`src/rtl/calc_pkg.sv`:
```
// rtl/calc_pkg.sv - shared key codes, ALU op encoding, sequencer states and defaults for the calculator.
package calc_pkg;

    localparam int W_DEF         = 16;
    localparam int NDIG_DEF      = 4;
    localparam int TO_CYCLES_DEF = 1024;

    localparam logic [3:0] KEY_ADD = 4'hA;
    localparam logic [3:0] KEY_SUB = 4'hB;
    localparam logic [3:0] KEY_MUL = 4'hC;
    localparam logic [3:0] KEY_DIV = 4'hD;
    localparam logic [3:0] KEY_EQ  = 4'hE;
    localparam logic [3:0] KEY_CLR = 4'hF;

    localparam logic [1:0] OP_ADD = 2'b00;
    localparam logic [1:0] OP_SUB = 2'b01;
    localparam logic [1:0] OP_MUL = 2'b10;
    localparam logic [1:0] OP_DIV = 2'b11;

    typedef enum logic [2:0] {
        ENTER_A,
        ENTER_B,
        EXEC,
        WAIT,
        SHOW,
        ERR
    } state_t;

    function automatic logic is_digit(input logic [3:0] k);
        return k <= 4'd9;
    endfunction

    function automatic logic is_op(input logic [3:0] k);
        return (k >= KEY_ADD) && (k <= KEY_DIV);
    endfunction

    // A..D map onto 00..11 by subtracting 2 from the low two bits.
    function automatic logic [1:0] key_to_op(input logic [3:0] k);
        return k[1:0] - 2'b10;
    endfunction

endpackage

```
`src/rtl/calc_dec_acc.sv`:
```
// rtl/calc_dec_acc.sv - decimal operand accumulator with clear/load/shift-in-digit and saturating digit count.
module calc_dec_acc
    import calc_pkg::*;
#(
    parameter int W    = W_DEF,
    parameter int NDIG = NDIG_DEF,
    parameter int CW   = $clog2(NDIG + 1)
) (
    input  logic          clk,
    input  logic          rst_n,
    input  logic          clr_i,
    input  logic          load_i,
    input  logic [W-1:0]  load_val_i,
    input  logic [CW-1:0] load_cnt_i,
    input  logic          shift_i,
    input  logic [3:0]    digit_i,
    output logic [W-1:0]  acc_o,
    output logic [CW-1:0] cnt_o,
    output logic [W-1:0]  acc_nxt_o,
    output logic [CW-1:0] cnt_nxt_o
);

    logic [W-1:0]  acc_q, acc_d;
    logic [CW-1:0] cnt_q, cnt_d;

    always_comb begin
        acc_d = acc_q;
        cnt_d = cnt_q;
        if (clr_i) begin
            acc_d = '0;
            cnt_d = '0;
        end else if (load_i) begin
            acc_d = load_val_i;
            cnt_d = load_cnt_i;
        end else if (shift_i && (cnt_q < CW'(NDIG))) begin
            // Digits past NDIG are swallowed without touching the value.
            acc_d = acc_q * W'(10) + W'(digit_i);
            cnt_d = cnt_q + CW'(1);
        end
    end

    always_ff @(posedge clk) begin
        if (!rst_n) begin
            acc_q <= '0;
            cnt_q <= '0;
        end else begin
            acc_q <= acc_d;
            cnt_q <= cnt_d;
        end
    end

    assign acc_o     = acc_q;
    assign cnt_o     = cnt_q;
    assign acc_nxt_o = acc_d;
    assign cnt_nxt_o = cnt_d;

endmodule

```
`src/rtl/calc_seq_ctrl.sv`:
```
// rtl/calc_seq_ctrl.sv - keypad-to-ALU sequencer; CALC_SEQ_CTRL_TIMEOUT_EN adds an ALU watchdog in WAIT.
module calc_seq_ctrl
    import calc_pkg::*;
#(
    parameter int W         = W_DEF,
    parameter int NDIG      = NDIG_DEF,
    parameter int TO_CYCLES = TO_CYCLES_DEF
) (
    input  logic         clk,
    input  logic         rst_n,
    input  logic         key_valid,
    input  logic [3:0]   key_code,
    output logic         key_ready,
    output logic         alu_start,
    output logic [1:0]   alu_op,
    output logic [W-1:0] alu_a,
    output logic [W-1:0] alu_b,
    input  logic         alu_done,
    input  logic [W-1:0] alu_result,
    input  logic         alu_err,
    output logic [W-1:0] disp_val,
    output logic         disp_err,
    output logic         busy
);

    localparam int CW = $clog2(NDIG + 1);

    state_t         state_q, state_d;
    logic [1:0]     op_q, op_d, pend_q, pend_d, alu_op_q, alu_op_d;
    logic           chain_q, chain_d, disp_err_q, disp_err_d;
    logic [W-1:0]   disp_val_q, disp_val_d, alu_a_q, alu_a_d, alu_b_q, alu_b_d;

    logic           a_clr, a_load, a_shift, b_clr, b_shift;
    logic [W-1:0]   a_load_val, a_acc, a_nxt, b_acc, b_nxt;
    logic [CW-1:0]  a_load_cnt, a_cnt, a_cnt_nxt, b_cnt, b_cnt_nxt;
    logic           key_acc, to_hit, unused_a_cnt;

    calc_dec_acc #(.W(W), .NDIG(NDIG), .CW(CW)) u_acc_a (
        .clk        (clk),
        .rst_n      (rst_n),
        .clr_i      (a_clr),
        .load_i     (a_load),
        .load_val_i (a_load_val),
        .load_cnt_i (a_load_cnt),
        .shift_i    (a_shift),
        .digit_i    (key_code),
        .acc_o      (a_acc),
        .cnt_o      (a_cnt),
        .acc_nxt_o  (a_nxt),
        .cnt_nxt_o  (a_cnt_nxt)
    );

    calc_dec_acc #(.W(W), .NDIG(NDIG), .CW(CW)) u_acc_b (
        .clk        (clk),
        .rst_n      (rst_n),
        .clr_i      (b_clr),
        .load_i     (1'b0),
        .load_val_i ('0),
        .load_cnt_i ('0),
        .shift_i    (b_shift),
        .digit_i    (key_code),
        .acc_o      (b_acc),
        .cnt_o      (b_cnt),
        .acc_nxt_o  (b_nxt),
        .cnt_nxt_o  (b_cnt_nxt)
    );

    assign unused_a_cnt = ^{a_cnt, a_cnt_nxt};

`ifdef CALC_SEQ_CTRL_TIMEOUT_EN
    localparam int TW = $clog2(TO_CYCLES + 1);
    logic [TW-1:0] to_cnt_q;

    always_ff @(posedge clk) begin
        if (!rst_n || (state_q != WAIT)) begin
            to_cnt_q <= '0;
        end else begin
            to_cnt_q <= to_cnt_q + TW'(1);
        end
    end

    assign to_hit = (to_cnt_q == TW'(TO_CYCLES - 1));
`else
    assign to_hit = (TO_CYCLES < 0);
`endif

    assign busy      = (state_q == EXEC) || (state_q == WAIT);
    assign key_ready = !busy;
    assign key_acc   = key_valid && key_ready;
    assign alu_start = (state_q == EXEC);

    always_comb begin
        state_d    = state_q;
        op_d       = op_q;
        pend_d     = pend_q;
        chain_d    = chain_q;
        disp_err_d = disp_err_q;
        disp_val_d = disp_val_q;
        alu_a_d    = alu_a_q;
        alu_b_d    = alu_b_q;
        alu_op_d   = alu_op_q;
        a_clr      = 1'b0;
        a_load     = 1'b0;
        a_load_val = alu_result;
        a_load_cnt = CW'(NDIG);
        a_shift    = 1'b0;
        b_clr      = 1'b0;
        b_shift    = 1'b0;

        case (state_q)
            ENTER_A: if (key_acc) begin
                if (is_digit(key_code)) begin
                    a_shift = 1'b1;
                end else if (is_op(key_code)) begin
                    op_d    = key_to_op(key_code);
                    b_clr   = 1'b1;
                    state_d = ENTER_B;
                end
            end
            ENTER_B: if (key_acc) begin
                if (is_digit(key_code)) begin
                    b_shift = 1'b1;
                end else if (is_op(key_code)) begin
                    if (b_cnt == '0) begin
                        op_d = key_to_op(key_code);
                    end else begin
                        chain_d = 1'b1;
                        pend_d  = key_to_op(key_code);
                        state_d = EXEC;
                    end
                end else if (key_code == KEY_EQ) begin
                    state_d = EXEC;
                end
            end
            EXEC: state_d = WAIT;
            WAIT: if (alu_done) begin
                if (alu_err) begin
                    disp_err_d = 1'b1;
                    state_d    = ERR;
                end else begin
                    a_load = 1'b1;
                    if (chain_q) begin
                        op_d    = pend_q;
                        b_clr   = 1'b1;
                        chain_d = 1'b0;
                        state_d = ENTER_B;
                    end else begin
                        state_d = SHOW;
                    end
                end
            end else if (to_hit) begin
                disp_err_d = 1'b1;
                state_d    = ERR;
            end
            SHOW: if (key_acc) begin
                if (is_digit(key_code)) begin
                    a_load     = 1'b1;
                    a_load_val = W'(key_code);
                    a_load_cnt = CW'(1);
                    state_d    = ENTER_A;
                end else if (is_op(key_code)) begin
                    op_d    = key_to_op(key_code);
                    b_clr   = 1'b1;
                    state_d = ENTER_B;
                end else if (key_code == KEY_EQ) begin
                    state_d = EXEC;
                end
            end
            ERR: ;
            default: state_d = ENTER_A;
        endcase

        if (key_acc && (key_code == KEY_CLR)) begin
            a_clr      = 1'b1;
            b_clr      = 1'b1;
            op_d       = OP_ADD;
            pend_d     = OP_ADD;
            chain_d    = 1'b0;
            disp_err_d = 1'b0;
            state_d    = ENTER_A;
        end

        // Display tracks the operand being edited; SHOW/ERR/busy states hold.
        if (state_q == WAIT && state_d == SHOW) begin
            disp_val_d = alu_result;
        end else if (state_d == ENTER_A) begin
            disp_val_d = a_nxt;
        end else if (state_d == ENTER_B) begin
            disp_val_d = (b_cnt_nxt != '0) ? b_nxt : a_nxt;
        end

        if (state_d == EXEC && state_q != EXEC) begin
            alu_a_d  = a_acc;
            alu_b_d  = b_acc;
            alu_op_d = op_q;
        end
    end

    always_ff @(posedge clk) begin
        if (!rst_n) begin
            state_q    <= ENTER_A;
            op_q       <= OP_ADD;
            pend_q     <= OP_ADD;
            chain_q    <= 1'b0;
            disp_err_q <= 1'b0;
            disp_val_q <= '0;
            alu_a_q    <= '0;
            alu_b_q    <= '0;
            alu_op_q   <= OP_ADD;
        end else begin
            state_q    <= state_d;
            op_q       <= op_d;
            pend_q     <= pend_d;
            chain_q    <= chain_d;
            disp_err_q <= disp_err_d;
            disp_val_q <= disp_val_d;
            alu_a_q    <= alu_a_d;
            alu_b_q    <= alu_b_d;
            alu_op_q   <= alu_op_d;
        end
    end

    assign alu_a    = alu_a_q;
    assign alu_b    = alu_b_q;
    assign alu_op   = alu_op_q;
    assign disp_val = disp_val_q;
    assign disp_err = disp_err_q;

endmodule

```
`config.mk`:
```
export PLATFORM = ihp-sg13g2
export DESIGN_NAME = calc_seq_ctrl
export DESIGN_NICKNAME = d
export VERILOG_FILES = /design/src/rtl/calc_pkg.sv /design/src/rtl/calc_dec_acc.sv /design/src/rtl/calc_seq_ctrl.sv
export SDC_FILE = /design/constraint.sdc
export NUM_CORES = 1
export LEC_CHECK = 0
export ABC_CLOCK_PERIOD_IN_PS = 3040
export BUFFER_PORTS_ARGS = -buffer_cell sg13g2_buf_2
export CAP_MARGIN = 20
export CORE_UTILIZATION = 51
export CTS_BUF_LIST = sg13g2_buf_4
export DETAILED_ROUTE_END_ITERATION = 12
export GPL_ROUTABILITY_DRIVEN = 1
export PLACE_DENSITY = 0.74
export RECOVER_POWER = 50
export SKIP_LAST_GASP = 1
export SLEW_MARGIN = 0
export SYNTH_ARGS = -nofsm -noshare
export SYNTH_HDL_FRONTEND = slang
export SYNTH_SLANG_ARGS = --single-unit
```
`constraint.sdc`:
```
create_clock -name clk -period 3.04 [get_ports clk]
set_input_delay 0.608 -clock clk [delete_from_list [all_inputs] [get_ports clk]]
set_output_delay 0.608 -clock clk [all_outputs]
set_load 0.02 [all_outputs]
```
== Yosys cells after proc, flatten, opt, wreduce, memory -nomap -nowiden ==
Cells that the tools add are included.
Operators by class
  $add $sub $neg: 5
  multipliers: 2
  magnitude comparators: 5
  eq/ne operators: 22
  multiplexer cells: 71
  bitwise gates (word level): 3
  reductions and logical operators: 24
Operators with widths (count)
  $mux 16: 12
  $mux 3: 22
  $add 16x4->16: 2
  $mul 16x3->15 const B: 2
  $mux 1: 22
  $mux 2: 10
  $ne 2x2->1 const B: 9
  $pmux 3 s6: 1
  $reduce_and 11->1: 1
  $eq 3x2->1 const B: 3
  $eq 3x3->1 const B: 3
  $logic_not 3->1: 3
  $reduce_bool 3->1: 3
  $eq 4x4->1 const B: 2
  $le 4x4->1 const B: 2
  $logic_and 1x1->1: 7
  $reduce_and 7->1: 1
  $add 3x1->3 const B: 2
  $eq 3x1->1 const B: 2
  $lt 3x3->1 const B: 2
  $pmux 1 s2: 3
  $pmux 2 s3: 1
  $reduce_or 2->1: 3
  $reduce_and 5->1: 1
  other kinds (9): 13
Word-level totals
  register bits after elaboration: 97
  input port bits: 25
  output and inout bits: 54
  word-level logic and storage cells: 145

== Longest topological paths before layout ==
Gate-level depths: netlist of the first run.
  depth after elaboration: 14
  depth in mapped cells: 16
  depth with buffers taken out: 12

== Cells and area by module ==
A second synthesis of the first run with hierarchy kept.
Second synthesis, totals
  cell total of the unflattened synthesis: 1295
  area, all modules: 16662.8 um2
Modules (own cells, without submodules)
  calc_dec_acc: instances 2, cells an instance 405, area each 4724.4 um2, seq. area each 930.8 um2
  calc_seq_ctrl: instances 1, cells an instance 485, area each 7214.1 um2, seq. area each 2890.3 um2

== Worst setup path before layout of the first run ==
OpenSTA, ideal clock, no wires.
  path kind: input to register
  from: input key_code[1]
  to: register disp_val_q[15], in the netlist disp_val[15]
  data arrival time: 2174 ps
  data required time: 2914 ps
  path slack: 740 ps
  stages: 15
  cell sequence: buf_4 > nand2_1 > nor3_1 > a221oi_1 > buf_2 > nor4_2 > and3_1 > buf_2 > nand3_1 > buf_2 > nor4_2 > nand2_1 > xnor2_1 > a221oi_1 > a21oi_1
On the way
  cells in the longest elaborated chain, start to end: 13
  elaborated cells between the ends (all ways): 54
  classes of those cells: add/sub: 2; order compare: 3; eq/ne: 4; mux: 37; reduce/logical: 8
Ends and longest elaborated chain
  start, declared: line calc_seq_ctrl.sv:12  | input logic [3:0] key_code,
  $ge 4x4->1 or $le 4x4->1 (tied branches): line calc_pkg.sv:34  | return (k >= KEY_ADD) && (k <= KEY_DIV);
  $logic_and 1x1->1: line calc_pkg.sv:34
  $mux 1: line calc_seq_ctrl.sv:114, calc_seq_ctrl.sv:161
  $mux 1: line calc_seq_ctrl.sv:112  | if (is_digit(key_code)) begin
  $mux 1: line calc_seq_ctrl.sv:155  | SHOW: if (key_acc) begin
  $pmux 1 s2: line calc_seq_ctrl.sv:110  | case (state_q)
  $mux 1: line calc_seq_ctrl.sv:173  | if (key_acc && (key_code == KEY_CLR)) begin
  $mux 3: line calc_dec_acc.sv:29  | if (clr_i) begin
  $reduce_bool 3->1: line calc_seq_ctrl.sv:189  | disp_val_d = (b_cnt_nxt != '0) ? b_nxt : a_nxt;
  $mux 16: line calc_seq_ctrl.sv:189
  $mux 16: line calc_seq_ctrl.sv:188  | end else if (state_d == ENTER_B) begin
  $mux 16: line calc_seq_ctrl.sv:186  | end else if (state_d == ENTER_A) begin
  $mux 16: line calc_seq_ctrl.sv:184  | if (state_q == WAIT && state_d == SHOW) begin
  end signal, assigned: line calc_seq_ctrl.sv:216  | disp_val_q <= disp_val_d;
  end, declared: line calc_seq_ctrl.sv:31  | logic [W-1:0] disp_val_q, disp_val_d, alu_a_q, alu_a_d, alu_b_q, alu_b_d;
Several ways; a longest one is shown, not always the timed one. The select of a mux whose other input is x is not followed.
A chain may end at the register's enable or synchronous reset.

== Worst setup path after layout of the first run ==
  from: input key_code[1]
  to: register u_acc_a.acc_q[14], in the netlist u_acc_a.acc_o[14]
On the way
  cells in the longest elaborated chain, start to end: 8
  elaborated cells between the ends (all ways): 16
  classes of those cells: add/sub: 1; order compare: 1; eq/ne: 1; mux: 11; reduce/logical: 2
Ends and longest elaborated chain
  $le 4x4->1: line calc_pkg.sv:30  | return k <= 4'd9;
  $mux 1: line calc_seq_ctrl.sv:112, calc_seq_ctrl.sv:156
  $mux 1: line calc_seq_ctrl.sv:155
  $mux 1: line calc_seq_ctrl.sv:110
  $logic_and 1x1->1: line calc_dec_acc.sv:35  | end else if (shift_i && (cnt_q < CW'(NDIG))) begin
  $mux 16: line calc_dec_acc.sv:35
  $mux 16: line calc_dec_acc.sv:32  | end else if (load_i) begin
  $mux 16 *: line calc_dec_acc.sv:29
  end signal, assigned: line calc_dec_acc.sv:44  | acc_q <= '0;
  end signal, assigned: line calc_dec_acc.sv:47  | acc_q <= acc_d;
  end, declared: line calc_dec_acc.sv:23  | logic [W-1:0] acc_q, acc_d;
Every way passes the cells marked *; elsewhere a longest branch is shown, timed or not.

==> reports/results.ini, run 1 <==
[grt]
antenna_found_initial = 0
grt_pass1_vias = 7538
grt_pass1_wl_um = 46500
grt_use_total = 0.0990
grt_max_degree = 17
globalRouteOverflowTotal = 0

[synth]
netlist_area_um2 = 13800
ys_seq_elements = 97
syn_inst = 1042
synth.top_cell.area_share = 0.345
ys_seq_area_frac = 0.345
avgSynthCellArea_um2 = 13.2
yosysWarnings = 1
synth_common_cells = nand2_1 (125), a21oi_1 (106), dfrbpq_1 (97)
yosysUniqueCellTypes = 35
synthFlopType = dfrbpq_1
synth_area_leaders = dfrbpq_1 (34%), a21oi_1 (7.0%), nand2_1 (6.6%)
synth_most_common_cell = nand2_1
synth_top_area_cell = dfrbpq_1

[drt]
vias = 7553
wl_um = 29400
drt_pre_antenna_iters = 5
drc = 0
post_drt_wl_per_cell_um = 23.6
vias_per_cell = 6.06
detail-route-antenna-nets = 0
drtIter0Drc = 585

[critical_path]
path_class = input pin to register
cp.required_ns = 3.21
startpoint = key_code[1]
r2r_start = u_acc_b.acc_o[3]$_SDFF_PN0_
r2r_slack_ns = 0.71
critPathLaunchType = input pin
crit_arrival_ns = 2.62
end_kind = register
r2r-end = disp_val[15]$_SDFFE_PN0P_
crit_fanout = 8
ff2ff_path_depth = 13

[clocking]
clock_sinks = 97
cts.clk_slew.worst_paths_ns = 0.05
clock_latency_ns = 0.31
cts_resized = 0
clockBufferDepth = 2
cts_buffers = 17
htree_levels = 4
cts_setup_buffers = 0
postCtsHoldBufs = 0
cts-root-buf = buf_4
cts_tree = done

[hold_path]
hp-class = register to register
min_path_cells = 2
whs_endpoint = disp_err$_SDFFE_PP0P_
hold_path.startpoint = disp_err$_SDFFE_PP0P_

[layout]
num_antenna_cells = 0
area_delta_synth_final_pct = 10.7
fin_util = 0.573
stdcell_count = 1247
fillers = 1581
nets = 1259
drive_gt1_frac = 0.0393

[floorplanning]
initial_utilization = 0.518
core_area_um2 = 26600
ios = 79
rows = 43
die_x_um = 199
die_h_um = 199
tap_cells = 0
dieArea_um2 = 39800

[placed_design]
port_buffers = 78
dp_hpwl_um = 23800
placed_cells = 1215
place_congestion = 0.506

[power_and_ir_drop]
p_per_area_nw_per_um2 = 168
total_power_w = 0.00256
irDropWorstVdd_uv = 2670
power.leakage_nw = 747

[flow_run]
maxCapViolCount = 0

[timing]
grt_setup_unrepaired = no
max_freq_mhz = 409
drv_fanout = 1
timing.slew.headroom = 0.790
setup_tns_ns = 0
fin_skew_ns = 0.0191
finalCritPeriodShare = 0.804
tightest_slew_ns = 0.527
hold_viol = 0
finalSetupViolCount = 0
finalMaxSlewViolations = 0
period_needed_ns = 2.44

[status]
violations = max-fanout violations
status = complete, but fails checks

power breakdown:
group / switching [W] / total (W) / internal, W
clock network: 0.000310 / 0.000530 / 0.000220
logic: 0.000166 / 0.000259 / 0.0000931
registers: 0.0000179 / 0.00177 / 0.00175
total: 0.000494 / 0.00256 / 0.00206
through the flow:
| stage | hold WS (ns) | worst slack [ns] | instance area (um^2) |
|---|---|---|---|
| final | 0.306 | 0.597 | 15300 |
| after global routing | 0.320 | 0.460 | 15300 |
| after CTS | 0.305 | 0.718 | 15400 |
| after detailed placement | 0.290 | 0.398 | 15000 |
| after global placement | 0.282 | 0.437 | 15000 |
| after floorplan | 0.273 | 0.740 | 14500 |
per-layer routing:
layer,track usage,up-vias,wire [um],share of wire
Metal1,-,3906,-,-
Metal2,0.244,3389,14600,0.50
Metal3,0.160,256,13400,0.45
Metal4,0.000558,2,1390,0.047
Metal5,0,-,40,0.0014
state kept, by name (all words and copies together), names as in the netlist:
signal	flops
pend_q	2
op_q	2
u_acc_b.cnt_o	3
u_acc_b.acc_o	16
u_acc_a.cnt_o	3
u_acc_a.acc_o	16
state_q	3
alu_op	2
alu_b	16
chain_q	1
alu_a	16
disp_val	16
disp_err	1
cell usage in the layout (no fill, tap or decap), types with 3 or more instances in the layout:
master,instances
xnor2_1,51
nand3_1,29
nand3b_1,9
dfrbpq_1,97
a21o_1,19
a21oi_1,106
xor2_1,35
nor3_1,37
a221oi_1,21
nor2_1,83
and3_1,8
nand2b_1,51
nor4_2,3
nor2b_1,31
buf_4,17
tiehi,97
or3_1,4
buf_1,151
or2_1,13
nand2_1,125
buf_2,25
and2_1,24
inv_1,48
and4_1,3
nand4_1,11
o21ai_1,93
a22oi_1,35
nor4_1,7
mux2_1,9
cell type report:
type,count,area (um^2),share of cell area
inverter,34,187,0.0123
timing repair buffer,176,1320,0.0867
clock buffer,17,247,0.0162
multi-input combinational,811,7960,0.522
tie,97,704,0.0462
sequential,97,4750,0.312
clock inverter,15,81.6,0.00535
cell families (layout without fill, tap and decap cells):
group	Yosys count	in the layout	share of synthesized area
AND/OR/NAND/NOR	441	441	0.276
AO/OA/AOI/OAI	275	275	0.199
buffers and inverters	133	242	0.0770
flip-flops	97	97	0.345
XOR/XNOR	86	86	0.0906
multiplexers	9	9	0.0119
other	1	97	0.000527
critical path, cell delays in order:
cell and delay [ns]:
buf_1 0.13, buf_1 0.19, nand2_1 0.11, or3_1 0.15, nand3_1 0.12, nand4_1 0.24, nor4_2 0.21, nand3b_1 0.22
or3_1 0.22, nor2_2 0.10, xnor2_1 0.09, o21ai_1 0.11, nor2b_1 0.13
worst max path at each step:
stage	slack, ns	to	depth (start not counted)
after floorplan	0.74	disp_val[15]$_SDFFE_PN0P_	15
after global placement	0.44	disp_val[15]$_SDFFE_PN0P_	13
after detailed placement	0.40	u_acc_a.acc_o[14]$_SDFF_PN0_	13
after CTS	0.72	u_acc_a.acc_o[14]$_SDFF_PN0_	13
after global routing	0.46	u_acc_a.acc_o[15]$_SDFF_PN0_	13
final	0.60	u_acc_a.acc_o[14]$_SDFF_PN0_	13
No activity file was read; power rests on OpenSTA's default activity.
==> run 2: changes to the inputs <==
--- a/config.mk
+++ b/config.mk
@@ -5,7 +5,7 @@
 export SDC_FILE = /design/constraint.sdc
 export NUM_CORES = 1
 export LEC_CHECK = 0
-export ABC_CLOCK_PERIOD_IN_PS = 3040
+export ABC_CLOCK_PERIOD_IN_PS = 2300
 export BUFFER_PORTS_ARGS = -buffer_cell sg13g2_buf_2
 export CAP_MARGIN = 20
 export CORE_UTILIZATION = 51
==> constraint.sdc (replaced) <==
create_clock -name clk -period 2.3 [get_ports clk]
set_input_delay 0.46 -clock clk [delete_from_list [all_inputs] [get_ports clk]]
set_output_delay 0.46 -clock clk [all_outputs]
set_load 0.02 [all_outputs]
==> reports/results.ini, run 2 (synthesized netlist as in run 1, its figures left out) <==
[status]
status = complete, but fails checks
violations = max-fanout violations

[power_and_ir_drop]
power_frac_clock = 0.203
total_power_w = 0.00339
irDropWorstVdd_uv = 3210
p_per_area_nw_per_um2 = 217
p_switching_w = 0.000647
p_int_w = 0.00274
seqPwrFrac = 0.691
switching_share = 0.191
p_comb_frac = 0.107
power.leakage_nw = 728

[layout]
nets = 1306
final_cell_mix = buf_1 (188), nand2_1 (125), a21oi_1 (105)
fillers = 1562
multi_input_area_um2 = 7960
num_antenna_cells = 0
area_delta_synth_final_pct = 13.4
layout_commonest_cell = buf_1
drive_gt1_frac = 0.0479
regArea_um2 = 4760
fin_util = 0.588

[timing]
hold_viol = 0
timing.slew.headroom = 0.849
tightest_slew_ns = 0.377
finalMaxSlewViolations = 0
finalCritPeriodShare = 0.954
drv_fanout = 1
fin_skew_ns = 0.0105
finalSetupViolCount = 0
period_needed_ns = 2.19
max_freq_mhz = 456
worst_hold_slack_ns = 0.300

[clocking]
cts_buffers = 17
clock_latency_ns = 0.31
clock_sinks = 97
cts.clk_slew.worst_paths_ns = 0.06
clockBufferDepth = 2
cts-root-buf = buf_4
cts_tree = done
htree_levels = 4

[critical_path]
crit_fanout = 7
max_stage_delay_ns = 0.27
r2r_slack_ns = 0.11
startpoint = u_acc_a.acc_o[5]$_SDFF_PN0_
r2r-end = disp_val[14]$_SDFFE_PN0P_
ff2ff_path_depth = 13
crit_chain = buf_1 -> buf_1 -> nand2_1 -> nand2b_1 -> nand3b_1 -> mux2_1 -> nand4_1 -> nand3b_1 -> or3_1 -> nor2_2 -> xnor2_1 -> o21ai_1 -> a21o_1
crit_arrival_ns = 2.38
critPathLaunchType = register
cp.required_ns = 2.49
path_class = register to register
end_kind = register
cp-endpoint = disp_val[14]$_SDFFE_PN0P_
crit_slowest_cell = dfrbpq_1
r2r_start = u_acc_a.acc_o[5]$_SDFF_PN0_

[floorplanning]
die_x_um = 199
core_area_um2 = 26600
initial_utilization = 0.518
tap_cells = 0
ios = 79
dieArea_um2 = 39800
die_h_um = 199
rows = 43

[drt]
drt_pre_antenna_iters = 5
metal3_length_um = 13500
drc = 0
detail-route-antenna-nets = 0
vias = 7726
vias_per_cell = 5.97
post_drt_wl_per_cell_um = 23.0
wl_metal2_um = 14800
wl_um = 29800
drtIter0Drc = 528
dr_wl_metal4_um = 1290

[placed_design]
dp_hpwl_um = 24200
port_buffers = 78
place_congestion = 0.504

[flow_run]
maxCapViolCount = 0

[grt]
grt_pass1_wl_um = 46900
antenna_found_initial = 0
grt_max_degree = 17
grt_use_total = 0.100
globalRouteOverflowTotal = 0
grt_pass1_vias = 7659

[hold_path]
hp-class = register to register
min_path_cells = 2
hold_path.startpoint = disp_err$_SDFFE_PP0P_

-- run 2: changes by cell type in the layout (fill, tap and decap cells not counted), sizes merged --
cell  before  now
buf      193  240
-- run 2: repair_timing --
item,in CTS,in global routing
endpoints found under the hold margin,0,0
endpoints found under the setup margin,0,7
resized for setup,0,4
setup buffers,0,7
hold buffers,0,0
-- run 2: power by group through the flow --
stage                     Sequential (W)  Clock (W)  Combinational (W)
after detailed placement         0.00238          0           0.000352
after CTS                        0.00234   0.000715           0.000354
final                            0.00234   0.000687           0.000361
after global routing             0.00234   0.000775           0.000396
after floorplan                  0.00237          0           0.000255
after global placement           0.00238          0           0.000349
-- run 2: how the worst min path moves through the flow --
| stage | endpoint |
|---|---|
| after CTS | disp_err$_SDFFE_PP0P_ |
| after global placement | disp_err$_SDFFE_PP0P_ |
| after floorplan | op_q[1]$_SDFFE_PP0P_ |
| final | disp_err$_SDFFE_PP0P_ |
| after detailed placement | disp_err$_SDFFE_PP0P_ |
| after global routing | alu_a[2]$_SDFFE_PN0P_ |
-- run 2: cell type report --
cell class                      count  area share
Clock inverter                     15     0.00522
Inverter                           34      0.0120
Clock buffer                       17      0.0158
Sequential cell                    97       0.304
Tie cell                           97      0.0450
Timing Repair Buffer              223       0.109
Multi-Input combinational cell    811       0.509
-- run 2: layer usage --
metal	track usage	vias up	share of wire
Metal2	0.243	3444	0.50
Metal5	0	-	0.0036
Metal1	-	4019	-
Metal4	0	13	0.043
Metal3	0.164	250	0.45
-- run 2: metrics by stage --
stage	area, um^2	setup WS, ns	TNS [ns]	instances
CTS	15700	0.0806	0	1287
global route	15600	-0.0309	-0.0629	1294
finish	15600	0.106	0	1294
global placement	15300	0.118	0	1255
detailed placement	15300	0.0564	0	1255
floorplan	14500	0.148	0	1138
-- run 2: critical path, delay by kind of cell, from the launching register on --
| family | cells | cell delay [ns] |
|---|---|---|
| AOI/OAI and AO/OA | 2 | 0.24 |
| xor gates and xnor gates | 1 | 0.09 |
| buffers and inverters | 2 | 0.31 |
| muxes | 1 | 0.11 |
| DFF | 1 | 0.27 |
| and+or+nand+nor | 7 | 1.05 |
==> run 3: changes to the inputs <==
--- a/config.mk
+++ b/config.mk
@@ -5,7 +5,7 @@
 export SDC_FILE = /design/constraint.sdc
 export NUM_CORES = 1
 export LEC_CHECK = 0
-export ABC_CLOCK_PERIOD_IN_PS = 2300
+export ABC_CLOCK_PERIOD_IN_PS = 2150
 export BUFFER_PORTS_ARGS = -buffer_cell sg13g2_buf_2
 export CAP_MARGIN = 20
 export CORE_UTILIZATION = 51
@@ -14,7 +14,6 @@
 export GPL_ROUTABILITY_DRIVEN = 1
 export PLACE_DENSITY = 0.74
 export RECOVER_POWER = 50
-export SKIP_LAST_GASP = 1
 export SLEW_MARGIN = 0
 export SYNTH_ARGS = -nofsm -noshare
 export SYNTH_HDL_FRONTEND = slang
==> constraint.sdc (replaced) <==
create_clock -name clk -period 2.15 [get_ports clk]
set_input_delay 0.43 -clock clk [delete_from_list [all_inputs] [get_ports clk]]
set_output_delay 0.43 -clock clk [all_outputs]
set_load 0.02 [all_outputs]
==> reports/results.ini, run 3 (synthesized netlist as in run 1, its figures left out) <==
[status]
status = complete, but fails checks
violations = max-fanout violations

[layout]
num_antenna_cells = 0
layout_commonest_cell = buf_1
fin_area_um2 = 16100
fin_util = 0.603
final_cell_mix = buf_1 (200), nand2_1 (124), a21oi_1 (106)
area_delta_synth_final_pct = 16.5
drive_gt1_frac = 0.0715
nets = 1340

[hold_path]
hold_path.startpoint = rst_n
min_path_cells = 2
hp-class = input pin to register
whs_endpoint = u_acc_b.acc_o[6]$_SDFF_PN0_

[drt]
wl_metal2_um = 15100
dr_wl_metal4_um = 1160
wl_um = 30400
drt_pre_antenna_iters = 5
vias_per_cell = 5.95
drtIter0Drc = 541
post_drt_wl_per_cell_um = 22.9
detail-route-antenna-nets = 0
drc = 0
vias = 7903
metal3_length_um = 14100

[critical_path]
cp.required_ns = 2.34
ff2ff_path_depth = 11
r2r_start = u_acc_a.acc_o[4]$_SDFF_PN0_
r2r_slack_ns = 0.06
end_kind = register
crit_fanout = 3
path_class = register to register
r2r-end = u_acc_a.acc_o[14]$_SDFF_PN0_
crit_arrival_ns = 2.28
critPathLaunchType = register

[timing]
grt_setup_unrepaired = yes
hold_viol = 0
timing.slew.headroom = 0.868
tightest_slew_ns = 0.330
setup_ws_ns = 0.0571
worst_hold_slack_ns = 0.289
period_needed_ns = 2.09
drv_fanout = 1
finalMaxSlewViolations = 0
finalCritPeriodShare = 0.973
fin_skew_ns = 0.0242
max_freq_mhz = 478
finalSetupViolCount = 0

[power_and_ir_drop]
total_power_w = 0.00367
irDropWorstVdd_uv = 5340
power.leakage_nw = 701
p_per_area_nw_per_um2 = 229

[clocking]
htree_levels = 4
clock_sinks = 97
cts_tree = done
cts.clk_slew.worst_paths_ns = 0.07
cts_buffers = 17
clockBufferDepth = 2
postCtsHoldBufs = 0
clock_latency_ns = 0.32
cts-root-buf = buf_4

[grt]
grt_pass1_vias = 7792
antenna_found_initial = 0
globalRouteOverflowTotal = 0
grt_use_total = 0.102
grt_pass1_wl_um = 48200
grt_max_degree = 17

[floorplanning]
core_area_um2 = 26600
rows = 43
tap_cells = 0
ios = 79
initial_utilization = 0.518
dieArea_um2 = 39800
die_h_um = 199
die_x_um = 199

[placed_design]
dp_hpwl_um = 24500
place_congestion = 0.500
place_worst_setup_slack_ns = -0.0390
dpl-instance-area_um2 = 15600
port_buffers = 78

[flow_run]
maxCapViolCount = 0

-- run 3: per-stage QoR --
stage,TNS [ns],std cells
floorplan,0,1138
global placement,0,1281
detailed placement,-0.207,1281
CTS,0,1313
global route,-0.284,1328
finish,0,1328
-- run 3: per-layer routing --
| layer | track usage | vias to the layer above | part of all wire |
|---|---|---|---|
| Metal5 | 0 | - | 0.00092 |
| Metal2 | 0.247 | 3600 | 0.50 |
| Metal1 | - | 4078 | - |
| Metal3 | 0.170 | 222 | 0.46 |
| Metal4 | 0 | 3 | 0.038 |
-- run 3: area by class of cell --
type,instances,area (um^2)
clock buffer,17,247
clock inverter,15,81.6
fill,1561,10600
inverter,34,189
multi-input combinational,811,7970
sequential,97,4770
tie,97,704
timing repair buffer,257,2090
-- run 3: how the worst max path moves through the flow --
stage	end	startpoint
4_1_cts	u_acc_a.acc_o[14]$_SDFF_PN0_	u_acc_a.acc_o[0]$_SDFF_PN0_
3_5_place_dp	u_acc_a.acc_o[14]$_SDFF_PN0_	key_code[3]
5_1_grt	disp_val[9]$_SDFFE_PN0P_	u_acc_a.acc_o[4]$_SDFF_PN0_
6_report	u_acc_a.acc_o[14]$_SDFF_PN0_	u_acc_a.acc_o[4]$_SDFF_PN0_
3_3_place_gp	disp_val[15]$_SDFFE_PN0P_	key_code[3]
2_1_floorplan	disp_val[15]$_SDFFE_PN0P_	key_code[1]
-- run 3: repair_timing --
item                                    in CTS  in global routing
gates resized for setup                      0                 22
endpoints found under the setup margin       0                 10
setup buffers                                0                 15
hold endpoints to repair                     0                  0
-- run 3: critical path, stage by stage, from the launching register on --
cell and delay, ns:
dfrbpq_2 0.22, xor2_1 0.15, xor2_1 0.14, and4_2 0.14
a221oi_1 0.27, xnor2_1 0.19, nand3b_1 0.19, or3_1 0.20
nor2_2 0.09, xnor2_1 0.09, o21ai_1 0.14, nor2b_2 0.13
-- run 3: report_power, final --
group | total [W] | internal [W] | switching (W)
clock network | 0.000766 | 0.000311 | 0.000454
logic | 0.000405 | 0.000159 | 0.000246
registers | 0.00250 | 0.00248 | 0.0000239
